===== config.mk =====
export PLATFORM = asap7
export DESIGN_NAME = sr_latch_sequencer
export DESIGN_NICKNAME = d
export VERILOG_FILES = /design/src/rtl/sr_latch_sequencer.sv
export SDC_FILE = /design/constraint.sdc
export NUM_CORES = 1
export LEC_CHECK = 0
export BUFFER_PORTS_ARGS = -buffer_cell BUFx2_ASAP7_75t_R
export CAP_MARGIN = 20
export CORE_ASPECT_RATIO = 1.75
export CORE_MARGIN = 2
export CORE_UTILIZATION = 46
export CORNER = WC
export DETAILED_ROUTE_END_ITERATION = 10
export GPL_TIMING_DRIVEN = 0
export PLACE_DENSITY = 0.71
export RECOVER_POWER = 50
export SLEW_MARGIN = 10
export SYNTH_ARGS = -nofsm -noshare
export SYNTH_HDL_FRONTEND = slang
export SYNTH_SLANG_ARGS = --single-unit

===== constraint.sdc =====
# times in ps, capacitances in fF
create_clock -name Clk -period 431 [get_ports Clk]
set_input_delay 21.55 -clock Clk [delete_from_list [all_inputs] [get_ports Clk]]
set_output_delay 21.55 -clock Clk [all_outputs]
set_load 5 [all_outputs]

===== src/rtl/sr_latch_sequencer.sv =====
// Timed S/R/Enable pulse generator for a gated SR latch: every set/reset request
// becomes a setup -> enable pulse -> hold sequence that never presents S=R=1.
module sr_latch_sequencer #(
    parameter int SETUP_CYCLES = 2,
    parameter int PULSE_CYCLES = 4,
    parameter int HOLD_CYCLES  = 2
) (
    input  logic       Clk,
    input  logic       Reset,
    input  logic       Cmd_valid,
    input  logic [1:0] Cmd_op,
    output logic       Cmd_ready,
    output logic       S,
    output logic       R,
    output logic       Enable,
    output logic       Busy,
    output logic       Done,
    output logic       Err,
    output logic [7:0] Applied_count
);

    localparam int MAX_SP     = (SETUP_CYCLES > PULSE_CYCLES) ? SETUP_CYCLES : PULSE_CYCLES;
    localparam int MAX_CYCLES = (MAX_SP > HOLD_CYCLES) ? MAX_SP : HOLD_CYCLES;
    localparam int CW         = $clog2(MAX_CYCLES + 1);

    localparam logic [CW-1:0] SETUP_LOAD = CW'(SETUP_CYCLES - 1);
    localparam logic [CW-1:0] PULSE_LOAD = CW'(PULSE_CYCLES - 1);
    localparam logic [CW-1:0] HOLD_LOAD  = CW'(HOLD_CYCLES - 1);

    typedef enum logic [1:0] {
        IDLE  = 2'd0,
        SETUP = 2'd1,
        PULSE = 2'd2,
        HOLD  = 2'd3
    } state_t;

    state_t        state_reg, state_next;
    logic [CW-1:0] cnt_reg, cnt_next;
    logic [1:0]    op_reg, op_next;
    logic          s_reg, s_next;
    logic          r_reg, r_next;
    logic          en_reg, en_next;
    logic          busy_reg, busy_next;
    logic          done_reg, done_next;
    logic          err_reg, err_next;
    logic [7:0]    count_reg, count_next;
    logic          accept;

    assign Cmd_ready     = (state_reg == IDLE);
    assign accept        = Cmd_valid && (state_reg == IDLE);
    assign S             = s_reg;
    assign R             = r_reg;
    assign Enable        = en_reg;
    assign Busy          = busy_reg;
    assign Done          = done_reg;
    assign Err           = err_reg;
    assign Applied_count = count_reg;

    // Outputs are computed one cycle ahead so that every latch drive is a flop.
    always_comb begin
        state_next = state_reg;
        cnt_next   = cnt_reg;
        op_next    = op_reg;
        s_next     = 1'b0;
        r_next     = 1'b0;
        en_next    = 1'b0;
        busy_next  = 1'b0;
        done_next  = 1'b0;
        err_next   = 1'b0;
        count_next = count_reg;

        case (state_reg)
            IDLE: begin
                if (accept) begin
                    case (Cmd_op)
                        2'b01, 2'b10: begin
                            op_next    = Cmd_op;
                            state_next = SETUP;
                            cnt_next   = SETUP_LOAD;
                            s_next     = Cmd_op[0];
                            r_next     = Cmd_op[1];
                            busy_next  = 1'b1;
                        end
                        2'b00:   done_next = 1'b1;
                        default: err_next  = 1'b1;
                    endcase
                end
            end
            SETUP: begin
                s_next    = op_reg[0];
                r_next    = op_reg[1];
                busy_next = 1'b1;
                if (cnt_reg == '0) begin
                    state_next = PULSE;
                    cnt_next   = PULSE_LOAD;
                    en_next    = 1'b1;
                end else begin
                    cnt_next = cnt_reg - CW'(1);
                end
            end
            PULSE: begin
                s_next    = op_reg[0];
                r_next    = op_reg[1];
                busy_next = 1'b1;
                en_next   = 1'b1;
                if (cnt_reg == '0) begin
                    state_next = HOLD;
                    cnt_next   = HOLD_LOAD;
                    en_next    = 1'b0;
                end else begin
                    cnt_next = cnt_reg - CW'(1);
                end
            end
            HOLD: begin
                s_next    = op_reg[0];
                r_next    = op_reg[1];
                busy_next = 1'b1;
                if (cnt_reg == '0) begin
                    // S/R drop here, so back-to-back sequences always see one low cycle.
                    state_next = IDLE;
                    s_next     = 1'b0;
                    r_next     = 1'b0;
                    busy_next  = 1'b0;
                    done_next  = 1'b1;
                    count_next = count_reg + 8'd1;
                end else begin
                    cnt_next = cnt_reg - CW'(1);
                end
            end
            default: state_next = IDLE;
        endcase
    end

    always_ff @(posedge Clk) begin
        if (Reset) begin
            state_reg <= IDLE;
            cnt_reg   <= '0;
            op_reg    <= 2'b00;
            s_reg     <= 1'b0;
            r_reg     <= 1'b0;
            en_reg    <= 1'b0;
            busy_reg  <= 1'b0;
            done_reg  <= 1'b0;
            err_reg   <= 1'b0;
            count_reg <= 8'd0;
        end else begin
            state_reg <= state_next;
            cnt_reg   <= cnt_next;
            op_reg    <= op_next;
            s_reg     <= s_next;
            r_reg     <= r_next;
            en_reg    <= en_next;
            busy_reg  <= busy_next;
            done_reg  <= done_next;
            err_reg   <= err_next;
            count_reg <= count_next;
        end
    end

endmodule

==> results_dict.tcl, run 1 <==
set metrics [dict create \
    rsz0062_at_grt "false" \
    hold_depth 3 \
    postCtsSetupBuffers 0 \
    rows 27 \
    clockBufferDepth 2 \
    cts_made_buffers 3 \
    tns_ps 0 \
    syn_area_per_cell_um2 0.131 \
    layout.nets 146 \
    synthCells 114 \
    grt_usage 0.0339 \
    clockPowerShare 0.139 \
    vias 979 \
    seqPwrFrac 0.416 \
    place.port_buffers 18 \
    numClockSinks 21 \
    r2r_cells 5 \
    netSwitchingFraction 0.367 \
    die_w_um 8.31 \
    hold_path_class "input pin to flip-flop" \
    layout_min_cycle_time_ps 390 \
    ys_ff_latch 21 \
    path_max_fanout 8 \
    cts_tree "done" \
    drtAntennaViolNets 0 \
    critical_path.startpoint_type "flip-flop" \
    fin_crit_sh 0.905 \
    num_io_pins 20 \
    seq_area_frac_synth 0.409 \
    final_util 0.599 \
    synth_compound_area_frac 0.169 \
    slew_violations 0 \
    syn_to_final_growth_pct 22.7 \
    dpl.cell_count 186 \
    grt_max_degree 12 \
    grt_first_pass_wirelength_um 432 \
    num_antenna_cells 0 \
    worstPathArrival_ps 443 \
    stdcell_count 194 \
    leakagePower_nw 226 \
    fill_cells 184 \
    p_switching_mw 0.0541 \
    p_int_mw 0.0931 \
    gr-total-overflow 0 \
    wl_per_cell_um 1.31 \
    dp.final_hpwl_um 209 \
    yosys_warnings 1 \
    drive_gt1_frac 0.386 \
    hold_end "state_reg[1]" \
    h-tree-depth 1 \
    drc_errors 0 \
    status "finished, final reports clean" \
    path_class "flip-flop to flip-flop" \
    tightest_slew_ps 92.8 \
    skew_ps 6.67 \
    gp_congestion 0.515 \
    p_comb_frac 0.446 \
    largest_reg_flops 8 \
    dieArea_um2 96.0 \
    worstPathRequired_ps 484 \
    setup_viol 0 \
    crit_path_end_kind "flip-flop" \
    timing.rr.end "Applied_count[5]" \
    fp.dieH_um 11.6 \
    multi_input_area_um2 7.25 \
    drt-total-wl_um 255 \
    synthXorXnorAreaFrac 0.0438 \
    post_drt_via_cell_ratio 5.05 \
    root_buffer "BUFx2" \
    maxSlewHeadroom 0.710 \
    drv_cap 0 \
    synth-adder-area-share 0 \
    start_util 0.488 \
    syn-cell-area_um2 15.0 \
    drtIter0Drc 20 \
    regToRegSetupSlack_ps 41 \
    synth_comb_area_leader "simple AND/OR/NAND/NOR gates" \
    clock.fmax_mhz 2560 \
    p_per_area_mw_per_mm2 8020 \
    grt_pass1_vias 983 \
    worstHoldStart "Reset" \
    ys_types 29 \
    finalHoldViolations 0 \
    firstDrtPassIters 4 \
    regToRegStartpoint "state_reg[1]" \
    peakVddDrop_mv 1.95 \
    ff_latch_area_um2 6.12 \
    core_area_um2 30.7 \
    synthSimpleGateAreaFrac 0.270 \
    clock_latency_ps 69 \
    p_total_mw 0.147 \
    syn_nets 119 \
    clkTransAtPathRegs_ps 54 \
]
==> worst max-delay path: stages (launching register included) <==
cell	delay, ps
DFFHQNx1	84
BUFx2	48
OR3x1	57
OR5x2	109
OA21x2	54
NOR3x2	20
==> per-layer routing <==
| layer | vias up | GRT usage | routed length, um |
|---|---|---|---|
| M7 | - | 0 | 0 |
| M6 | 0 | 0 | 0 |
| M5 | 0 | 0.0113 | 7 |
| M4 | 12 | 0.0181 | 23 |
| M3 | 35 | 0.0734 | 139 |
| M2 | 513 | 0.0608 | 86 |
| M1 | 419 | - | - |
==> worst max path at each step <==
| stage | from | to | slack, ps | cells after the start |
|---|---|---|---|---|
| after global placement | state_reg[1] | Applied_count[5] | 54 | 5 |
| after CTS | state_reg[1] | Applied_count[5] | 48 | 5 |
| after detailed placement | state_reg[1] | Applied_count[5] | 53 | 5 |
| after global routing | state_reg[1] | Applied_count[5] | 31 | 5 |
| final | state_reg[1] | Applied_count[5] | 41 | 5 |
| after floorplan | state_reg[1] | Applied_count[5] | 62 | 5 |
==> layout by cell type, fill, tap and decap left out <==
master / synthesis / layout
OR5x2: 1 / 1
NAND3x1: 2 / 2
AND4x1: 1 / 1
OA21x2: 7 / 7
AND3x1: 9 / 9
AOI221x1: 1 / 1
AOI21x1: 2 / 2
OR2x4: 1 / 1
NOR2x1: 7 / 7
INVx1: 22 / 22
AOI211x1: 1 / 1
OA211x2: 2 / 2
NOR3x2: 2 / 2
AO221x1: 1 / 1
XNOR2x1: 1 / 1
DFFHQNx1: 21 / 21
AO21x1: 4 / 4
OR3x1: 4 / 4
AO22x1: 1 / 1
BUFx2: 5 / 32
XOR2x2: 1 / 1
XNOR2x2: 2 / 2
OR4x1: 2 / 2
AND2x2: 4 / 4
AO32x1: 1 / 1
AND2x4: 1 / 1
OAI21x1: 2 / 2
NAND2x1: 4 / 4
BUFx6f: 2 / 1
==> Yosys cell counts <==
library cell	instances	area, um2
INVx1	22	0.962
AOI211x1	1	0.175
AOI21x1	2	0.233
OR3x1	4	0.350
BUFx2	5	0.365
NAND3x1	2	0.321
OA21x2	7	0.714
AND4x1	1	0.102
XNOR2x2	2	0.321
BUFx6f	2	0.292
AND2x2	4	0.350
AO22x1	1	0.131
OA211x2	2	0.233
OR5x2	1	0.131
XOR2x2	1	0.160
AND3x1	9	0.787
AO21x1	4	0.350
OR2x4	1	0.117
OR4x1	2	0.204
AO221x1	1	0.146
NOR2x1	7	0.612
NOR3x2	2	0.583
DFFHQNx1	21	6.12
XNOR2x1	1	0.175
AND2x4	1	0.146
AOI221x1	1	0.204
OAI21x1	2	0.233
NAND2x1	4	0.350
AO32x1	1	0.117
==> kinds of logic after synthesis <==
logic type | Yosys count
xor gates and xnor gates | 4
buffers and inverters | 29
AOI/OAI and AO/OA | 22
DFF | 21
and+or+nand+nor | 38
==> layout make-up <==
| cell class | instances | area share |
|---|---|---|
| plain buffers | 7 | 0.0317 |
| clock buffers | 4 | 0.0159 |
| inverters | 22 | 0.0523 |
| multi-input cells | 64 | 0.394 |
| flip-flops and latches | 21 | 0.333 |
| well taps | 54 | 0.0856 |
| repair buffers | 22 | 0.0872 |
==> what timing repair did <==
item | 4_1_cts | 5_1_grt
endpoints found under the hold margin | 6 | 1
gates resized for setup | 0 | 0
hold buffers | 3 | 1
==> power groups by stage <==
stage / logic [mW] / clock network, mW / registers [mW]
2_1_floorplan: 0.0560 / 0 / 0.0633
3_3_place_gp: 0.0662 / 0 / 0.0636
3_5_place_dp: 0.0667 / 0 / 0.0636
4_1_cts: 0.0672 / 0.0209 / 0.0615
5_1_grt: 0.0692 / 0.0223 / 0.0617
6_report: 0.0657 / 0.0204 / 0.0613
==> stage by stage <==
step / hold slack (ps) / instance area [um2] / setup WS (ps)
floorplan: 24.8 / 15.0 / 62.5
global placement: 59.0 / 17.9 / 54.3
detailed placement: 60.4 / 17.9 / 53.1
CTS: 3.22 / 18.4 / 48.3
global route: 3.97 / 18.4 / 30.9
finish: 5.76 / 18.4 / 41.1
Note: power is estimated with default switching activity, not from simulation.
==> inputs of run 2 (changes only) <==
Settings changed: ABC_AREA from default to 1.
==> results_dict.tcl, run 2 <==
set metrics [dict create \
    status "finished, final reports clean" \
    layout_commonest_cell "BUFx2" \
    ys_types 21 \
    drtIter0Drc 16 \
    ys.flop_type "DFFHQNx1" \
    worstPathArrival_ps 423 \
    synth-adder-area-share 0 \
    post_drt_via_cell_ratio 4.76 \
    syn_area_per_cell_um2 0.123 \
    grt_pass1_vias 1010 \
    yosys_warnings 1 \
    num_io_pins 20 \
    final_util 0.601 \
    layout_min_cycle_time_ps 377 \
    timing.rr.end "cnt_reg[1]" \
    critical_path.startpoint_type "flip-flop" \
    drtAntennaViolNets 0 \
    place_ws_ps 83.5 \
    setup_viol 0 \
    synth_top_area_frac 0.392 \
    hold_depth 3 \
    postCtsSetupBuffers 0 \
    syn_to_final_growth_pct 21.3 \
    syn_nets 132 \
    ys_ff_latch 21 \
    slowest_delay_ps 123 \
    ff_latch_area_um2 6.12 \
    root_buffer "BUFx2" \
    drv_cap 0 \
    skew_ps 6.48 \
    synth.area.top_cells "DFFHQNx1 (39%), NOR2x1 (10%), INVx1 (7.3%)" \
    stdcell_count 206 \
    p_per_area_mw_per_mm2 7270 \
    grt_first_pass_wirelength_um 446 \
    dieArea_um2 98.4 \
    fin_crit_sh 0.874 \
    cts_hold_buffers 2 \
    rsz0062_at_grt "false" \
    core_area_um2 31.5 \
    worstHoldStart "Cmd_op[1]" \
    synth_compound_area_frac 0.185 \
    cts_made_buffers 3 \
    die_w_um 8.40 \
    vias 981 \
    leakagePower_nw 218 \
    hold_end "Err" \
    numClockSinks 21 \
    drive_gt1_frac 0.283 \
    regToRegStartpoint "state_reg[1]" \
    path_cells "AND3x1, BUFx2, OAI21x1, NAND2x2, NAND2x1, AOI21x1" \
    wl_per_cell_um 1.26 \
    syn-cell-area_um2 15.6 \
    fin_ws_ps 54.5 \
    post-route-cell-area_um2 18.9 \
    clockBufferDepth 2 \
    crit_path_end_kind "flip-flop" \
    cts-resized-gates 0 \
    grt_max_degree 12 \
    grt_usage 0.0349 \
    synthSimpleGateAreaFrac 0.328 \
    largest_reg_flops 8 \
    clock.fmax_mhz 2660 \
    tns_ps 0 \
    num_antenna_cells 0 \
    path_max_fanout 7 \
    multi_input_area_um2 8.00 \
    cp-startpoint "state_reg[1]" \
    clock_latency_ps 69 \
    synth_comb_area_leader "simple AND/OR/NAND/NOR gates" \
    gr-total-overflow 0 \
    dpl.cell_count 200 \
    synthCells 127 \
    yosysMostFrequentCell "INVx1" \
    synth_area_leader_cell "DFFHQNx1" \
    fill_cells 204 \
    layout.nets 158 \
    peakVddDrop_mv 2.30 \
    dpl_cell_area_um2 18.6 \
    finalHoldViolations 0 \
    drt-total-wl_um 260 \
    h-tree-depth 1 \
    dp.final_hpwl_um 219 \
    firstDrtPassIters 2 \
    start_util 0.496 \
    hold_path_class "input pin to flip-flop" \
    gp_congestion 0.495 \
    synthXorXnorAreaFrac 0 \
    clkTransAtPathRegs_ps 55 \
    seq_area_frac_synth 0.392 \
    place.port_buffers 19 \
    regToRegSetupSlack_ps 54 \
    cts_tree "done" \
    tightest_slew_ps 128 \
    path_class "flip-flop to flip-flop" \
    fp.dieH_um 11.7 \
    worstPathRequired_ps 478 \
    synthArstFlopShare 0 \
    slew_violations 0 \
    rows 27 \
    final_cell_mix "BUFx2 (28), INVx1 (26), DFFHQNx1 (21), NOR2x1 (18), NAND2x1 (12)" \
    r2r_cells 6 \
    synth_common_cells "INVx1 (26), DFFHQNx1 (21), NOR2x1 (18)" \
    cpMaxStageDelayCell "DFFHQNx1" \
    maxSlewHeadroom 0.600 \
    drc_errors 0 \
]
[run 2: logic make-up after synthesis]
| family | count (synthesis) |
|---|---|
| compound gates | 27 |
| flops | 21 |
| simple gates | 49 |
| buf+inv | 30 |
[run 2: where the power goes]
| group | leakage [nW] | total [mW] | switching (mW) | internal [mW] |
|---|---|---|---|---|
| sequential | 54.4 | 0.0616 | 0.00575 | 0.0558 |
| clock | 3.77 | 0.0207 | 0.0133 | 0.00737 |
| combinational | 160 | 0.0554 | 0.0344 | 0.0209 |
[run 2: per-stage QoR]
step / total power [mW] / hold WS (ps)
final: 0.138 / 2.79
after global routing: 0.143 / 0.621
after CTS: 0.140 / 2.18
after detailed placement: 0.120 / 61.3
after global placement: 0.120 / 60.7
after floorplan: 0.111 / 27.7
[run 2: how the worst max path moves through the flow]
| stage | endpoint | depth (start not counted) |
|---|---|---|
| finish | cnt_reg[1] | 6 |
| global route | cnt_reg[1] | 6 |
| CTS | cnt_reg[1] | 6 |
| detailed placement | cnt_reg[1] | 6 |
| global placement | cnt_reg[1] | 6 |
| floorplan | cnt_reg[1] | 6 |
[run 2: area by class of cell]
cell class / count / share of cell area
Multi-Input combinational cell: 76 / 0.423
Sequential cell: 21 / 0.323
Tap cell: 54 / 0.0831
Buffer: 3 / 0.0115
Inverter: 27 / 0.0631
Clock buffer: 4 / 0.0154
Timing Repair Buffer: 21 / 0.0808
[run 2: critical path: cells and delay by family, from the launching register on]
family                 cells  cell delay, ps
AO/OA/AOI/OAI              2              78
buffers and inverters      1              46
flip-flops                 1             123
AND/OR/NAND/NOR            3             106
[run 2: routing by layer]
metal / share of wire / wire length (um) / GRT usage / vias up
M3: 0.53 / 138 / 0.0750 / 28
M2: 0.37 / 97 / 0.0669 / 503
M4: 0.062 / 16 / 0.0128 / 11
M5: 0.027 / 7 / 0.0136 / 0
M6: 0 / 0 / 0 / 0
M1: - / - / - / 439
M7: 0 / 0 / 0 / -
==> inputs of run 3 (changes only) <==
Settings changed: GPL_TIMING_DRIVEN 0 to 1.
==> results_dict.tcl, run 3 (same netlist as run 2, synthesis figures left out) <==
set metrics [dict create \
    rows 27 \
    postCtsSetupBuffers 0 \
    slew_violations 0 \
    tightest_slew_ps 147 \
    grt_pass1_vias 995 \
    drtAntennaViolNets 0 \
    drt-total-wl_um 244 \
    peakVddDrop_mv 2.15 \
    worstHoldStart "Cmd_op[1]" \
    fin_crit_sh 0.858 \
    stdcell_count 204 \
    rsz0062_at_grt "false" \
    drtIter0Drc 12 \
    start_util 0.496 \
    hold_ws_ps 7.66 \
    post-route-cell-area_um2 18.7 \
    dpl_cell_area_um2 18.3 \
    root_buffer "BUFx2" \
    num_io_pins 20 \
    clockBufferDepth 2 \
    syn_to_final_growth_pct 19.5 \
    vias 980 \
    drv_cap 0 \
    firstDrtPassIters 2 \
    layout.nets 156 \
    critical_path.startpoint_type "flip-flop" \
    cts-resized-gates 0 \
    clock.fmax_mhz 2700 \
    p_per_area_mw_per_mm2 7250 \
    grt_max_degree 12 \
    path_class "flip-flop to flip-flop" \
    leakagePower_nw 214 \
    cts_hold_buffers 3 \
    regToRegStartpoint "state_reg[1]" \
    clkTransAtPathRegs_ps 55 \
    finalHoldViolations 0 \
    numClockSinks 21 \
    fp.dieH_um 11.7 \
    maxSlewHeadroom 0.542 \
    gp_congestion 0.511 \
    wl_per_cell_um 1.20 \
    drive_gt1_frac 0.267 \
    setup_viol 0 \
    skew_ps 8.44 \
    dieArea_um2 98.4 \
    dp.final_hpwl_um 209 \
    largest_reg_flops 8 \
    clock_latency_ps 69 \
    worstPathRequired_ps 484 \
    core_area_um2 31.5 \
    dpl.cell_count 197 \
    num_antenna_cells 0 \
    worstPathArrival_ps 423 \
    gr-total-overflow 0 \
    place.port_buffers 19 \
    cp-startpoint "state_reg[1]" \
    final_util 0.593 \
    status "finished, final reports clean" \
    tns_ps 0 \
    path_max_fanout 7 \
    cts_made_buffers 3 \
    grt_first_pass_wirelength_um 422 \
    crit_path_end_kind "flip-flop" \
    layout_min_cycle_time_ps 370 \
    die_w_um 8.40 \
    cts_tree "done" \
    grt_usage 0.0329 \
    h-tree-depth 1 \
    hold_path_class "input pin to flip-flop" \
    drc_errors 0 \
    post_drt_via_cell_ratio 4.80 \
    final_cell_mix "INVx1 (26), BUFx2 (26), DFFHQNx1 (21), NOR2x1 (18), NAND2x1 (12)" \
]
run 3: cell count changes in the layout (fill, tap and decap cells not counted):
cell and delta:
BUFx2 -2, NAND3x1 +1, NAND3x2 -1
run 3: stage by stage:
step,power [mW],setup WS [ps]
finish,0.135,61.3
global route,0.141,43.9
CTS,0.138,60.8
detailed placement,0.119,64.6
global placement,0.118,71.9
floorplan,0.111,106
run 3: where the power goes:
group / total [mW] / internal (mW) / switching (mW)
Sequential: 0.0608 / 0.0558 / 0.00495
Combinational: 0.0544 / 0.0198 / 0.0344
Clock: 0.0201 / 0.00736 / 0.0128
run 3: cell type report:
class / count / area (um2)
timing repair buffer: 22 / 1.60
multi-input combinational: 76 / 7.87
fill: 193 / 12.8
inverter: 27 / 1.20
clock buffer: 4 / 0.292
sequential: 21 / 6.12
tap: 54 / 1.57
run 3: metal layers:
layer / global-route usage / routed length, um / up-vias
M6: 0 / 0 / 0
M1: - / - / 436
M7: 0 / 0 / -
M2: 0.0624 / 87 / 494
M5: 0.0107 / 6 / 0
M4: 0.0162 / 25 / 12
M3: 0.0695 / 124 / 38
run 3: worst paths after layout:
check | end | slack, ps | cells after the start
setup / recovery | cnt_reg[1] | 61 | 5
hold / removal | Err | 8 | 3
setup reg to reg | cnt_reg[1] | 61 | 5
hold reg to reg | Applied_count[3] | 85 | 1
run 3: critical path, stage by stage, from the launching register on:
cell	delay (ps)
DFFHQNx1	120
AND3x1	86
OAI21x1	71
NAND2x2	37
NAND2x1	20
AOI21x1	19
